==> config.mk <==
export PLATFORM = ihp-sg13g2
export DESIGN_NAME = jlsemi_util_clkmux_seq_ctrl
export DESIGN_NICKNAME = d
export VERILOG_FILES = /design/src/rtl/jlsemi_util_clkmux_seq_ctrl.sv
export SDC_FILE = /design/constraint.sdc
export NUM_CORES = 1
export LEC_CHECK = 0
export BUFFER_PORTS_ARGS = -buffer_cell sg13g2_buf_4
export CAP_MARGIN = 20
export CORE_AREA = 18 18 81 84
export CTS_BUF_LIST = sg13g2_buf_8
export CTS_CLUSTER_DIAMETER = 80
export DETAILED_ROUTE_END_ITERATION = 16
export DIE_AREA = 0 0 99 102
export PLACE_DENSITY = 0.65
export SYNTH_ARGS = -nofsm -noshare
export SYNTH_HDL_FRONTEND = slang
export SYNTH_SLANG_ARGS = --single-unit
==> constraint.sdc <==
create_clock -name clk_i -period 0.82 [get_ports clk_i]
set_input_delay 0.041 -clock clk_i [delete_from_list [all_inputs] [get_ports clk_i]]
set_output_delay 0.041 -clock clk_i [all_outputs]
set_load 0.005 [all_outputs]
==> src/rtl/jlsemi_util_clkmux_seq_ctrl.sv <==
// Glitch-safe N-way clock-switch sequencer: gate off, switch mux, settle, gate on.
// All outputs registered except the DFT override path, which forces last source with all gates open.
module jlsemi_util_clkmux_seq_ctrl #(
  parameter int NUM_CLK      = 4,
  parameter int SEL_W        = 2,
  parameter int GATE_OFF_CYC = 4,
  parameter int SETTLE_CYC   = 4,
  parameter int RST_SEL      = 0
) (
  input  logic               clk_i,
  input  logic               rst_n_i,
  input  logic [SEL_W-1:0]   sel_req_i,
  input  logic               sel_req_vld_i,
  input  logic               dft_test_clk_en,
  output logic [SEL_W-1:0]   mux_sel_o,
  output logic [NUM_CLK-1:0] clk_gate_en_o,
  output logic [SEL_W-1:0]   cur_sel_o,
  output logic               busy_o,
  output logic               sel_ack_o,
  output logic               sel_err_o
);

  localparam int                 MAX_CYC   = (GATE_OFF_CYC > SETTLE_CYC) ? GATE_OFF_CYC : SETTLE_CYC;
  localparam int                 CNT_W     = $clog2(MAX_CYC + 1);
  localparam logic [SEL_W-1:0]   RST_SEL_V = SEL_W'(RST_SEL);
  localparam logic [SEL_W-1:0]   DFT_SEL_V = SEL_W'(NUM_CLK - 1);
  localparam logic [SEL_W:0]     SEL_LIMIT = (SEL_W + 1)'(NUM_CLK);
  localparam logic [NUM_CLK-1:0] RST_GATE  = NUM_CLK'(1) << RST_SEL;
  localparam logic [CNT_W-1:0]   CNT_ONE   = CNT_W'(1);
  localparam logic [CNT_W-1:0]   CNT_GOFF  = CNT_W'(GATE_OFF_CYC);
  localparam logic [CNT_W-1:0]   CNT_SETL  = CNT_W'(SETTLE_CYC);

  typedef enum logic [1:0] {
    IDLE     = 2'd0,
    GATE_OFF = 2'd1,
    SWITCH   = 2'd2,
    SETTLE   = 2'd3
  } state_t;

  state_t               state;
  logic [CNT_W-1:0]     cnt;
  logic [SEL_W-1:0]     target;
  logic [SEL_W-1:0]     mux_q;
  logic [NUM_CLK-1:0]   gate_q;
  logic [SEL_W-1:0]     cur_q;
  logic                 busy_q;
  logic                 ack_q;
  logic                 err_q;

  function automatic logic [NUM_CLK-1:0] onehot(input logic [SEL_W-1:0] s);
    onehot = NUM_CLK'(1) << s;
  endfunction

  // Override freezes the sequence in place; only the ack/err pulses keep self-clearing.
  always_ff @(posedge clk_i or negedge rst_n_i) begin
    if (!rst_n_i) begin
      state  <= IDLE;
      cnt    <= '0;
      target <= RST_SEL_V;
      mux_q  <= RST_SEL_V;
      gate_q <= RST_GATE;
      cur_q  <= RST_SEL_V;
      busy_q <= 1'b0;
      ack_q  <= 1'b0;
      err_q  <= 1'b0;
    end else begin
      ack_q <= 1'b0;
      err_q <= 1'b0;
      if (!dft_test_clk_en) begin
        case (state)
          IDLE: begin
            if (sel_req_vld_i) begin
              if ({1'b0, sel_req_i} >= SEL_LIMIT) begin
                err_q <= 1'b1;
              end else if (sel_req_i == cur_q) begin
                ack_q <= 1'b1;
              end else begin
                target <= sel_req_i;
                gate_q <= '0;
                cnt    <= CNT_GOFF;
                busy_q <= 1'b1;
                state  <= GATE_OFF;
              end
            end
          end
          GATE_OFF: begin
            if (cnt == CNT_ONE) begin
              mux_q <= target;
              state <= SWITCH;
            end else begin
              cnt <= cnt - CNT_ONE;
            end
          end
          SWITCH: begin
            cnt   <= CNT_SETL;
            state <= SETTLE;
          end
          SETTLE: begin
            if (cnt == CNT_ONE) begin
              gate_q <= onehot(target);
              cur_q  <= target;
              ack_q  <= 1'b1;
              busy_q <= 1'b0;
              state  <= IDLE;
            end else begin
              cnt <= cnt - CNT_ONE;
            end
          end
          default: state <= IDLE;
        endcase
      end
    end
  end

  assign mux_sel_o     = dft_test_clk_en ? DFT_SEL_V : mux_q;
  assign clk_gate_en_o = dft_test_clk_en ? '1 : gate_q;
  assign cur_sel_o     = cur_q;
  assign busy_o        = busy_q;
  assign sel_ack_o     = ack_q & ~dft_test_clk_en;
  assign sel_err_o     = err_q & ~dft_test_clk_en;

  ack_err_excl: assert property (@(posedge clk_i) disable iff (!rst_n_i) !(ack_q && err_q));

endmodule

## After elaboration in Yosys (flattened, before gate mapping)

Cells that the tools add are included.

| cells by class | value |
|---|---|
| shift-type cells | 1 |
| multiplexer cells | 24 |
| bitwise logic cells | 3 |
| reduce and logical (&&, ||, !) cells | 9 |
| equality and inequality tests | 10 |
| $add $sub $neg | 1 |

Operators by type and width:

| cell | number |
|---|---|
| 2-to-1 mux 4 bit | 4 |
| 2-to-1 mux 2 bit | 5 |
| != test 2 bit (second input constant) | 5 |
| AND reduction 5 bit | 2 |
| 2-to-1 mux 3 bit | 3 |
| case mux 3 bit (3 select lines) | 1 |
| case mux 2 bit (4 select lines) | 1 |
| case mux 4 bit (2 select lines) | 1 |
| AND reduction 4 bit | 2 |
| 2-to-1 mux 1 bit | 7 |
| AND reduction 3 bit | 2 |
| == test 2 bit (second input constant) | 2 |
| case mux 1 bit (2 select lines) | 2 |
| left shift 1 x 2 -> 4 bit (first input constant) | 1 |
| == test 3 x 1 -> 1 bit (second input constant) | 1 |
| subtractor 3 x 1 -> 3 bit (second input constant) | 1 |
| == test 2 x 1 -> 1 bit (second input constant) | 1 |
| == test 2 bit | 1 |
| logical NOT 2 bit | 1 |
| inverter 1 bit | 2 |
| nonzero test 2 bit | 1 |
| OR reduction 2 bit | 1 |
| bitwise AND 1 bit | 1 |

| storage, ports and cells | value |
|---|---|
| logic and storage cells | 56 |
| bits of input ports | 6 |
| output and inout port bits | 11 |
| bits in registers | 17 |

## Logic depth before layout (Yosys ltp)

Gate-level depths: netlist of the first run.

| logic depth | value |
|---|---|
| depth after elaboration | 5 |
| mapped depth | 5 |
| mapped depth without buffers | 4 |

## Worst setup path after synthesis of the first run

OpenSTA, ideal clock, no wires.

| path | value |
|---|---|
| kind | reg2reg |
| from | register state[0] |
| to | register gate_q[3] |
| arrival time | 0.787 ns |
| cell stages (with the launch flop) | 6 |
| buffers on the path | 1 |
| library setup time | 0.117 ns |
| slack | -0.084 ns |
| cell sequence | dfrbpq_1 nor2b_2 and4_1 buf_8 and3_1 a21o_1 |

| between the ends | value |
|---|---|
| longest elaborated chain between the ends | 3 |
| elaborated cells between the ends (all ways) | 8 |

RTL lines:

| element | line | source |
|---|---|---|
| start, declared | 40 | `state_t state;` |
| start signal, assigned | 57 | `state <= IDLE;` |
| start signal, assigned | 82 | `state <= GATE_OFF;` |
| start signal, assigned | 89 | `state <= SWITCH;` |
| == test 2 bit / logical NOT 2 bit (equally long branches) | 70 | `case (state)` |
| != test 2 bit (no source line) / nonzero test 2 bit (equally long branches) | - |  |
| AND reduction 5 bit (no source line) | - |  |
| end signal, assigned | 100 | `gate_q <= onehot(target);` |
| end, declared | 44 | `logic [NUM_CLK-1:0] gate_q;` |

Parallel ways exist; a longest one is shown, timed or not.
A chain may end at the register's enable or synchronous reset.

## Final worst setup path of the first run

| path | value |
|---|---|
| from | register cnt[1] |
| to | register cur_q[1] (netlist: cur_sel_o[1]) |

| between the ends | value |
|---|---|
| longest elaborated chain between the ends | 2 |

RTL lines:

| element | line | source |
|---|---|---|
| start, declared | 41 | `logic [CNT_W-1:0] cnt;` |
| start signal, assigned | 91 | `cnt <= cnt - CNT_ONE;` |
| start signal, assigned | 106 | `cnt <= cnt - CNT_ONE;` |
| == test 3 x 1 -> 1 bit | 99 | `if (cnt == CNT_ONE) begin` |
| AND reduction 3 bit (no source line) | - |  |
| end signal, assigned | 101 | `cur_q <= target;` |
| end, declared | 45 | `logic [SEL_W-1:0] cur_q;` |

Every way passes these cells.

==> impl_metrics.env, run 1 <==
export IMPL_finalSetupTns_ns=-0.138
export IMPL_via_per_inst=5.60
export IMPL_path_buf_inv=1
export IMPL_syn2layout_area_growth_pct=31.3
export IMPL_rows=17
export IMPL_arrival_ns=0.87
export IMPL_antennaDiodeCount=0
export IMPL_io_buffer_count=15
export IMPL_postLayoutCoreUtil_pct=52.2
export IMPL_die_y_um=102
export IMPL_grt_usage_pct=4.89
export IMPL_synth_warnings=1
export IMPL_crit_slowest_cell="and4_1"
export IMPL_numCtsBuffers=5
export IMPL_initial_core_util_pct=39.7
export IMPL_ioPinCount=17
export IMPL_die_area_um2=10100
export IMPL_netlist_area_um2=1590
export IMPL_switching_power_w=0.000763
export IMPL_drive_gt1_share_pct=27.3
export IMPL_drv_slew=0
export IMPL_hpwl_mm=2.32
export IMPL_syn_area_per_cell_um2=18.5
export IMPL_antenna_found_initial=0
export IMPL_worstMarginPinSlew_ns=0.183
export IMPL_cts_reportedPaths_clkPinSlew_ns=0.03
export IMPL_maxCapViolCount=0
export IMPL_dr_pass1_iters=4
export IMPL_power_density_nw_per_um2=1550
export IMPL_tap_cells=0
export IMPL_drc_errors=0
export IMPL_leakagePower_nw=132
export IMPL_p_int_w=0.00248
export IMPL_min_delay_path_class="input port to flip-flop"
export IMPL_netlist_instances=86
export IMPL_wl_per_cell_um=22.7
export IMPL_pwr_share_seq_pct=51.7
export IMPL_final_cells=132
export IMPL_cts_root_buffer="buf_8"
export IMPL_fin_skew_ns=0.00138
export IMPL_switching_share_pct=23.5
export IMPL_pre_cts_ws_ns=-0.0857
export IMPL_nFillCells=240
export IMPL_cts_sinks=17
export IMPL_failed_checks="negative setup slack"
export IMPL_clock_power_share_pct=21.6
export IMPL_crit_path_start_kind="flip-flop"
export IMPL_grt_max_degree=9
export IMPL_finalPower_w=0.00324
export IMPL_grt_pass1_vias=781
export IMPL_rsz0062_at_grt="yes"
export IMPL_hold_viol=0
export IMPL_grt_overflow=0
export IMPL_clock_latency_ns=0.14
export IMPL_ant_nets=0
export IMPL_worstPathRequired_ns=0.84
export IMPL_max_slew_margin_pct=92.7
export IMPL_period_share_pct=103
export IMPL_cts_tree="built"
export IMPL_end_kind="flip-flop"
export IMPL_critical_path_top_delay_family="simple AND/OR/NAND/NOR gates"
export IMPL_period_needed_ns=0.848
export IMPL_setup_viol=7
export IMPL_drtIter0Drc=53
export IMPL_fmax_ghz=1.18
export IMPL_outcome="complete, but fails checks"
export IMPL_dieWidth_um=99
export IMPL_cts_htree_levels=2
export IMPL_syn_nets=92
export IMPL_nets=137
export IMPL_drt_total_wl_mm=3.00
export IMPL_dp_cells=116
export IMPL_crit_fanout=8
export IMPL_ys_seq_area_share_pct=52.3
export IMPL_drv_fanout=0
export IMPL_clockBufferDepth=2
export IMPL_slowest_delay_ns=0.21
export IMPL_cp_cell_sequence="nor2_2 > and4_1 > buf_8 > mux2_1"
export IMPL_core_area_um2=4010
export IMPL_synth_cell_type_count=28
export IMPL_place_gp_congestion=0.488
export IMPL_vias=739
export IMPL_synth_seq_cells=17
export IMPL_worst_slack_ns=-0.0284
export IMPL_worstSetupPathType="flip-flop to flip-flop"
export IMPL_pwr_share_comb_pct=26.7
export IMPL_ir_drop_mv=10.2
export IMPL_grt_pass1_wl_mm=5.10
[state kept, by name (all words and copies together) (netlist names)]
signal,count
cnt,3
gate_q,4
target,2
state,2
cur_sel_o,2
mux_q,2
busy_o,1
ack_q,1
[synth_stat cells]
| cell type | count | area share (%) |
|---|---|---|
| nand2b_1 | 1 | 0.57 |
| o21ai_1 | 6 | 3.4 |
| and4_1 | 1 | 0.91 |
| nand2_2 | 1 | 0.68 |
| nand4_1 | 1 | 0.68 |
| xnor2_1 | 3 | 2.7 |
| buf_8 | 1 | 1.5 |
| a21oi_2 | 1 | 0.91 |
| nor3_1 | 1 | 0.57 |
| inv_1 | 6 | 2.1 |
| nand3b_1 | 1 | 0.80 |
| tielo | 1 | 0.46 |
| buf_1 | 1 | 0.46 |
| buf_16 | 1 | 2.8 |
| a22oi_1 | 2 | 1.4 |
| nand2_1 | 5 | 2.3 |
| a21o_1 | 2 | 1.6 |
| nor2b_2 | 1 | 0.80 |
| or2_2 | 2 | 1.4 |
| and3_1 | 1 | 0.80 |
| a21oi_1 | 4 | 2.3 |
| and2_1 | 1 | 0.57 |
| mux2_1 | 8 | 9.1 |
| nand3_1 | 2 | 1.1 |
| nor2_2 | 2 | 1.4 |
| nor2b_1 | 5 | 2.8 |
| nor2_1 | 8 | 3.6 |
| dfrbpq_1 | 17 | 52 |
[per-layer routing]
metal,wire (um),part of all wire (%),up-vias,track usage [%]
Metal2,1640,55,334,12.1
Metal5,0,0,-,0
Metal3,1300,43,13,7.88
Metal1,-,-,392,-
Metal4,56,1.9,0,0
[cells by family (layout without fill, tap and decap cells)]
logic type	count (synthesis)	in the layout	synth area share, %
flops	17	17	52.3
simple gates	33	33	19.0
xor+xnor	3	3	2.73
buf+inv	9	55	6.83
compound gates	15	15	9.56
mux	8	8	9.11
other cells	1	1	0.456
[area by class of cell]
class | instances | area [um2] | area share, %
tie | 1 | 7.26 | 0.347
multi-input combinational | 59 | 651 | 31.1
sequential | 17 | 838 | 40.1
clock buffer | 5 | 118 | 5.64
inverter | 6 | 32.7 | 1.56
timing repair buffer | 41 | 428 | 20.5
clock inverter | 3 | 16.3 | 0.781
[placed cells by master, fill, tap and decap left out]
| master | netlist | layout |
|---|---|---|
| or2_2 | 2 | 2 |
| inv_1 | 6 | 9 |
| buf_8 | 1 | 6 |
| xnor2_1 | 3 | 3 |
| a21oi_2 | 1 | 1 |
| a21oi_1 | 4 | 4 |
| and3_1 | 1 | 1 |
| tielo | 1 | 1 |
| o21ai_1 | 6 | 6 |
| a22oi_1 | 2 | 2 |
| nand4_1 | 1 | 1 |
| buf_2 | 0 | 3 |
| nand2_1 | 5 | 5 |
| nor2_2 | 2 | 4 |
| dfrbpq_2 | 0 | 3 |
| a21o_1 | 2 | 2 |
| mux2_1 | 8 | 8 |
| nand2_2 | 1 | 1 |
| nand3_1 | 2 | 2 |
| nand3b_1 | 1 | 1 |
| nor3_1 | 1 | 1 |
| and4_1 | 1 | 1 |
| nand2b_1 | 1 | 1 |
| dfrbpq_1 | 17 | 14 |
| and2_1 | 1 | 1 |
| nor2b_1 | 5 | 5 |
| buf_4 | 0 | 15 |
| buf_1 | 1 | 22 |
| nor2b_2 | 1 | 1 |
| nor2_1 | 8 | 6 |
[worst paths after layout]
check / from / slack [ns] / to / depth (start not counted)
setup / recovery: cnt[1] / -0.03 / cur_sel_o[1] / 4
hold / removal: dft_test_clk_en / 0.05 / ack_q / 2
setup reg to reg: cnt[1] / -0.03 / cur_sel_o[1] / 4
hold reg to reg: busy_o / 0.31 / busy_o / 2
max in group asynchronous: rst_n_i / 0.46 / gate_q[1] / 2
min in group asynchronous: rst_n_i / 0.11 / cur_sel_o[0] / 1
[repair_timing]
action / CTS / global route
setup buffers: 7 / 5
hold endpoints to repair: 0 / 0
hold buffers: 0 / 0
pin swaps: 8 / 11
gates resized for setup: 2 / 2
endpoints found under the setup margin: 11 / 16
[metrics by stage]
stage	area [um2]	hold slack, ns
6_report	2090	0.0524
5_1_grt	2090	0.0491
4_1_cts	2070	0.0505
3_5_place_dp	1890	0.197
3_3_place_gp	1890	0.199
2_1_floorplan	1600	0.138
[power by group through the flow]
stage               combinational, W  clock [W]  sequential, W
finish                      0.000866   0.000700        0.00168
global route                0.000973   0.000755        0.00171
CTS                         0.000856   0.000711        0.00168
detailed placement          0.000789          0        0.00169
global placement            0.000753          0        0.00169
floorplan                   0.000441          0        0.00169
No activity file was read; power rests on OpenSTA's default activity.
==> run 2: changes to the inputs <==
--- a/config.mk
+++ b/config.mk
@@ -8,7 +8,6 @@
 export BUFFER_PORTS_ARGS = -buffer_cell sg13g2_buf_4
 export CAP_MARGIN = 20
 export CORE_AREA = 18 18 81 84
-export CTS_BUF_LIST = sg13g2_buf_8
 export CTS_CLUSTER_DIAMETER = 80
 export DETAILED_ROUTE_END_ITERATION = 16
 export DIE_AREA = 0 0 99 102
==> run 2 against run 1 <==
The run still ends with negative setup slack unresolved. Via count decreased by 2.2%. First-iteration DRC count decreased by 43%. Non-clock buffer count increased by 1. Power decreased by 12%. Clock power decreased by 53%. Core utilization decreased by 1.4 points. Final cell count increased by 0.76%. Largest cell class unchanged. Wire length increased by 0.27%.
==> impl_metrics.env, run 2 (synthesized netlist as in run 1, its figures left out) <==
export IMPL_regMostFlops="gate_q"
export IMPL_drv_slew=0
export IMPL_reg_top3="gate_q x4, cnt x3"
export IMPL_r2r_start="cnt[1]"
export IMPL_drtIter0Drc=30
export IMPL_crit_fanout=8
export IMPL_arrival_ns=0.95
export IMPL_switching_power_w=0.000716
export IMPL_io_buffer_count=15
export IMPL_power_density_nw_per_um2=1400
export IMPL_cts_reportedPaths_clkPinSlew_ns=0.06
export IMPL_crit_path_start_kind="flip-flop"
export IMPL_hpwl_mm=2.32
export IMPL_clock_latency_ns=0.20
export IMPL_drv_fanout=0
export IMPL_finish_instance_area_um2=2040
export IMPL_final_cell_mix="buf_1 (21), buf_4 (15), dfrbpq_1 (14), inv_1 (9), buf_2 (9)"
export IMPL_switching_share_pct=25.1
export IMPL_worst_slack_ns=-0.0478
export IMPL_period_needed_ns=0.868
export IMPL_syn2layout_area_growth_pct=27.9
export IMPL_ant_nets=0
export IMPL_outcome="complete, but fails checks"
export IMPL_cts_tree="built"
export IMPL_initial_core_util_pct=39.7
export IMPL_drt_total_wl_mm=3.01
export IMPL_grt_max_degree=9
export IMPL_regArea_um2=838
export IMPL_drc_errors=0
export IMPL_core_area_um2=4010
export IMPL_tap_cells=0
export IMPL_reg2reg_depth=4
export IMPL_reg2reg_to="cur_sel_o[1]"
export IMPL_ioPinCount=17
export IMPL_wl_per_cell_um=22.6
export IMPL_rows=17
export IMPL_vias=723
export IMPL_dpl_instance_area_um2=1890
export IMPL_die_area_um2=10100
export IMPL_pwr_share_seq_pct=58.2
export IMPL_via_per_inst=5.44
export IMPL_grt_pass1_vias=789
export IMPL_p_int_w=0.00214
export IMPL_cts_htree_levels=2
export IMPL_worstSetupPathType="flip-flop to flip-flop"
export IMPL_clockBufferDepth=2
export IMPL_cts_root_buffer="buf_2"
export IMPL_dp_cells=116
export IMPL_multi_input_comb_area_um2=651
export IMPL_pwr_share_comb_pct=30.2
export IMPL_clock_power_share_pct=11.6
export IMPL_failed_checks="negative setup slack"
export IMPL_hold_viol=0
export IMPL_antennaDiodeCount=0
export IMPL_final_common_cell="buf_1"
export IMPL_max_slew_margin_pct=92.8
export IMPL_worstPathRequired_ns=0.90
export IMPL_grt_pass1_wl_mm=5.10
export IMPL_period_share_pct=106
export IMPL_final_cells=133
export IMPL_critical_path_startpoint="cnt[1]"
export IMPL_largest_register_ffs=4
export IMPL_die_y_um=102
export IMPL_numCtsBuffers=5
export IMPL_ir_drop_mv=10.7
export IMPL_fmax_ghz=1.15
export IMPL_nFillCells=247
export IMPL_cts_sinks=17
export IMPL_maxCapViolCount=0
export IMPL_crit_end="cur_sel_o[1]"
export IMPL_fin_skew_ns=0.00963
export IMPL_min_delay_path_class="input port to flip-flop"
export IMPL_antenna_found_initial=0
export IMPL_grt_overflow=0
export IMPL_postLayoutCoreUtil_pct=50.8
export IMPL_grt_usage_pct=4.82
export IMPL_r2r_setup_slack_ns=-0.05
export IMPL_dieWidth_um=99
export IMPL_end_kind="flip-flop"
export IMPL_worstMarginPinSlew_ns=0.181
export IMPL_nets=138
export IMPL_drive_gt1_share_pct=27.8
export IMPL_place_gp_congestion=0.488
export IMPL_leakagePower_nw=132
export IMPL_dr_pass1_iters=4
export IMPL_rsz0062_at_grt="yes"
export IMPL_setup_viol=10
run 2: cell count changes in the layout (fill, tap and decap cells not counted), sizes merged:
cell,before,now
dlygate4sd3,0,1
run 2: through the flow:
step / setup WS, ns / hold slack [ns] / TNS (ns) / total power (W)
after floorplan: -0.0187 / 0.138 / -0.0438 / 0.00213
after global placement: -0.0285 / 0.199 / -0.149 / 0.00244
after detailed placement: -0.0857 / 0.197 / -0.456 / 0.00248
after CTS: -0.0520 / 0.0378 / -0.284 / 0.00287
after global routing: -0.0974 / 0.0151 / -1.06 / 0.00305
final: -0.0478 / 0.0442 / -0.273 / 0.00286
run 2: layer usage:
metal | share of wire [%] | vias up | wire length [um] | global-route usage (%)
Metal5 | 0 | - | 0 | 0
Metal3 | 44 | 10 | 1310 | 7.92
Metal1 | - | 394 | - | -
Metal2 | 55 | 319 | 1670 | 11.7
Metal4 | 1.0 | 0 | 31 | 0
run 2: worst min path at each step:
| stage | startpoint | endpoint | slack, ns | cells after the start |
|---|---|---|---|---|
| after floorplan | rst_n_i | ack_q | 0.14 | 0 |
| after global placement | dft_test_clk_en | ack_q | 0.20 | 2 |
| after detailed placement | dft_test_clk_en | ack_q | 0.20 | 2 |
| after CTS | sel_req_i[0] | target[0] | 0.04 | 2 |
| after global routing | sel_req_i[0] | target[0] | 0.02 | 2 |
| final | sel_req_vld_i | ack_q | 0.04 | 3 |
run 2: timing repair:
action	4_1_cts	5_1_grt
setup buffers	7	2
pin swaps	9	13
hold buffers	1	0
resized for setup	4	1
endpoints found under the setup margin	12	16
endpoints found under the hold margin	1	0
run 2: final cells by class:
class,instances,share of cell area [%]
inverters,6,1.60
flip-flops and latches,17,41.1
tie cells,1,0.356
repair buffers,42,21.9
clock inverters,3,0.801
clock buffers,5,2.23
multi-input cells,59,32.0
run 2: power by group through the flow:
| stage | logic, W | registers, W | clock network, W |
|---|---|---|---|
| after global routing | 0.000970 | 0.00170 | 0.000380 |
| final | 0.000863 | 0.00166 | 0.000332 |
| after CTS | 0.000862 | 0.00167 | 0.000340 |
| after floorplan | 0.000441 | 0.00169 | 0 |
| after detailed placement | 0.000789 | 0.00169 | 0 |
| after global placement | 0.000753 | 0.00169 | 0 |
run 2: worst max-delay path, stage by stage (launching register included):
cell and delay (ns):
dfrbpq_2 0.20, nor2_2 0.08, and4_1 0.21, buf_8 0.10
mux2_1 0.15
==> run 3: changes to the inputs <==
--- a/config.mk
+++ b/config.mk
@@ -11,7 +11,7 @@
 export CTS_CLUSTER_DIAMETER = 80
 export DETAILED_ROUTE_END_ITERATION = 16
 export DIE_AREA = 0 0 99 102
-export PLACE_DENSITY = 0.65
+export PLACE_DENSITY = 0.62
 export SYNTH_ARGS = -nofsm -noshare
 export SYNTH_HDL_FRONTEND = slang
 export SYNTH_SLANG_ARGS = --single-unit
==> constraint.sdc (replaced) <==
create_clock -name clk_i -period 1.1 [get_ports clk_i]
set_input_delay 0.055 -clock clk_i [delete_from_list [all_inputs] [get_ports clk_i]]
set_output_delay 0.055 -clock clk_i [all_outputs]
set_load 0.005 [all_outputs]
==> run 3 against run 2 <==
The run now ends clean. Sequential power down 23%. Combinational power down 43%. Wire length down 13%. Sequential cell count unchanged. Hold slack worse by 0.016 ns. Final cell count down 16%. Non-clock buffer count down 21. Global-route usage down 0.72 points. Die area unchanged. First-iteration DRC count up 37%. Clock power down 27%. Critical path depth unchanged. Largest power group unchanged. Highest routed layer unchanged.
==> impl_metrics.env, run 3 (synthesized netlist as in run 1, its figures left out) <==
export IMPL_rsz0062_at_grt="no"
export IMPL_cts_reportedPaths_clkPinSlew_ns=0.05
export IMPL_cts_tree="built"
export IMPL_largest_register_ffs=4
export IMPL_power_density_nw_per_um2=1090
export IMPL_antenna_found_initial=0
export IMPL_hold_viol=0
export IMPL_cts_htree_levels=2
export IMPL_end_kind="flip-flop"
export IMPL_drtIter0Drc=41
export IMPL_dp_cells=104
export IMPL_ant_nets=0
export IMPL_cts_root_buffer="buf_2"
export IMPL_grt_overflow=0
export IMPL_r2r_start="cnt[1]"
export IMPL_cts_sinks=17
export IMPL_p_int_w=0.00151
export IMPL_vias=646
export IMPL_reg_top3="gate_q x4, cnt x3"
export IMPL_io_buffer_count=15
export IMPL_fmax_ghz=1.02
export IMPL_initial_core_util_pct=39.7
export IMPL_die_y_um=102
export IMPL_switching_power_w=0.000488
export IMPL_crit_path_start_kind="flip-flop"
export IMPL_holdPathEnd="ack_q"
export IMPL_clock_power_share_pct=12.1
export IMPL_cts_repair_resized=0
export IMPL_drv_slew=0
export IMPL_slowest_delay_ns=0.22
export IMPL_period_needed_ns=0.977
export IMPL_regMostFlops="gate_q"
export IMPL_arrival_ns=1.05
export IMPL_postCtsSetupRepairBufs=0
export IMPL_drv_fanout=0
export IMPL_reg2reg_depth=4
export IMPL_hold_buffers=0
export IMPL_via_per_inst=5.77
export IMPL_worstPathRequired_ns=1.17
export IMPL_ir_drop_mv=7.09
export IMPL_drc_errors=0
export IMPL_min_delay_path_class="input port to flip-flop"
export IMPL_crit_slowest_cell="dfrbpq_1"
export IMPL_critical_path_top_delay_family="simple AND/OR/NAND/NOR gates"
export IMPL_die_area_um2=10100
export IMPL_ioPinCount=17
export IMPL_grt_pass1_wl_mm=4.34
export IMPL_pwr_share_comb_pct=24.4
export IMPL_fin_skew_ns=0.0119
export IMPL_min_from="dft_test_clk_en"
export IMPL_worstMarginPinSlew_ns=0.235
export IMPL_whs_path_depth=2
export IMPL_drive_gt1_share_pct=25.0
export IMPL_dieWidth_um=99
export IMPL_hpwl_mm=2.02
export IMPL_clockBufferDepth=2
export IMPL_antennaDiodeCount=0
export IMPL_max_slew_margin_pct=90.6
export IMPL_cp_cell_sequence="nor2_1 > and4_1 > buf_2 > mux2_1"
export IMPL_outcome="complete, no violations"
export IMPL_finalPower_w=0.00200
export IMPL_final_cell_mix="dfrbpq_1 (17), buf_4 (15), inv_1 (9), nor2_1 (8), mux2_1 (8)"
export IMPL_leakagePower_nw=144
export IMPL_setup_viol=0
export IMPL_nets=117
export IMPL_core_area_um2=4010
export IMPL_worstSetupPathType="flip-flop to flip-flop"
export IMPL_finalSetupTns_ns=0
export IMPL_maxCapViolCount=0
export IMPL_period_share_pct=88.8
export IMPL_grt_usage_pct=4.10
export IMPL_r2r_setup_slack_ns=0.12
export IMPL_clock_latency_ns=0.19
export IMPL_drt_total_wl_mm=2.61
export IMPL_rows=17
export IMPL_wl_per_cell_um=23.3
export IMPL_grt_max_degree=9
export IMPL_grt_pass1_vias=705
export IMPL_tap_cells=0
export IMPL_path_buf_inv=1
export IMPL_syn2layout_area_growth_pct=15.6
export IMPL_place_gp_congestion=0.486
export IMPL_final_cells=112
export IMPL_pwr_share_seq_pct=63.4
export IMPL_dr_pass1_iters=3
export IMPL_crit_fanout=8
export IMPL_switching_share_pct=24.4
export IMPL_reg2reg_to="gate_q[2]"
export IMPL_nFillCells=254
export IMPL_numCtsBuffers=5
export IMPL_final_common_cell="dfrbpq_1"
run 3: cell types whose count changed in the layout (fill, tap and decap cells not counted), sizes merged:
cell / previous run / this run
buf: 46 / 26
dlygate4sd3: 1 / 0
run 3: worst max-delay path by stage:
stage,slack [ns],depth (start not counted),end,start
2_1_floorplan,0.20,5,gate_q[3],state[0]
3_3_place_gp,0.18,4,cur_sel_o[0],cnt[1]
3_5_place_dp,0.14,4,cur_sel_o[1],cnt[1]
4_1_cts,0.13,4,target[0],cur_sel_o[0]
5_1_grt,0.04,4,target[1],cur_sel_o[0]
6_report,0.12,4,gate_q[2],cnt[1]
run 3: power groups by stage:
stage	logic (W)	clock network (W)	registers, W
after global placement	0.000485	0	0.00128
after detailed placement	0.000495	0	0.00128
after floorplan	0.000327	0	0.00125
final	0.000489	0.000242	0.00127
after CTS	0.000496	0.000250	0.00127
after global routing	0.000549	0.000277	0.00130
run 3: final cells by class:
| type | count | area [um2] | share of cell area [%] |
|---|---|---|---|
| Clock inverter | 3 | 16.3 | 0.887 |
| Sequential cell | 17 | 833 | 45.2 |
| Clock buffer | 5 | 45.4 | 2.46 |
| Inverter | 6 | 32.7 | 1.77 |
| Tie cell | 1 | 7.26 | 0.394 |
| Timing Repair Buffer | 21 | 263 | 14.3 |
| Multi-Input combinational cell | 59 | 644 | 35.0 |
run 3: worst reg2reg max path: stages (launching register included):
cell,delay [ns]
dfrbpq_1,0.22
nor2_1,0.13
and4_1,0.19
buf_2,0.14
mux2_1,0.18
run 3: per-stage QoR:
| stage | worst slack (ns) | hold slack (ns) | area [um2] | utilization (%) |
|---|---|---|---|---|
| after global placement | 0.175 | 0.230 | 1780 | 44.4 |
| after global routing | 0.0380 | 0.00894 | 1840 | 45.9 |
| final | 0.123 | 0.0286 | 1840 | 45.9 |
| after floorplan | 0.196 | 0.152 | 1590 | - |
| after detailed placement | 0.143 | 0.228 | 1780 | 44.4 |
| after CTS | 0.127 | 0.0216 | 1840 | 45.9 |
run 3: layer usage:
layer,track usage [%],share of wire [%],wire [um]
Metal4,0,1.2,30
Metal5,0,0,0
Metal3,7.02,46,1200
Metal2,9.59,53,1370
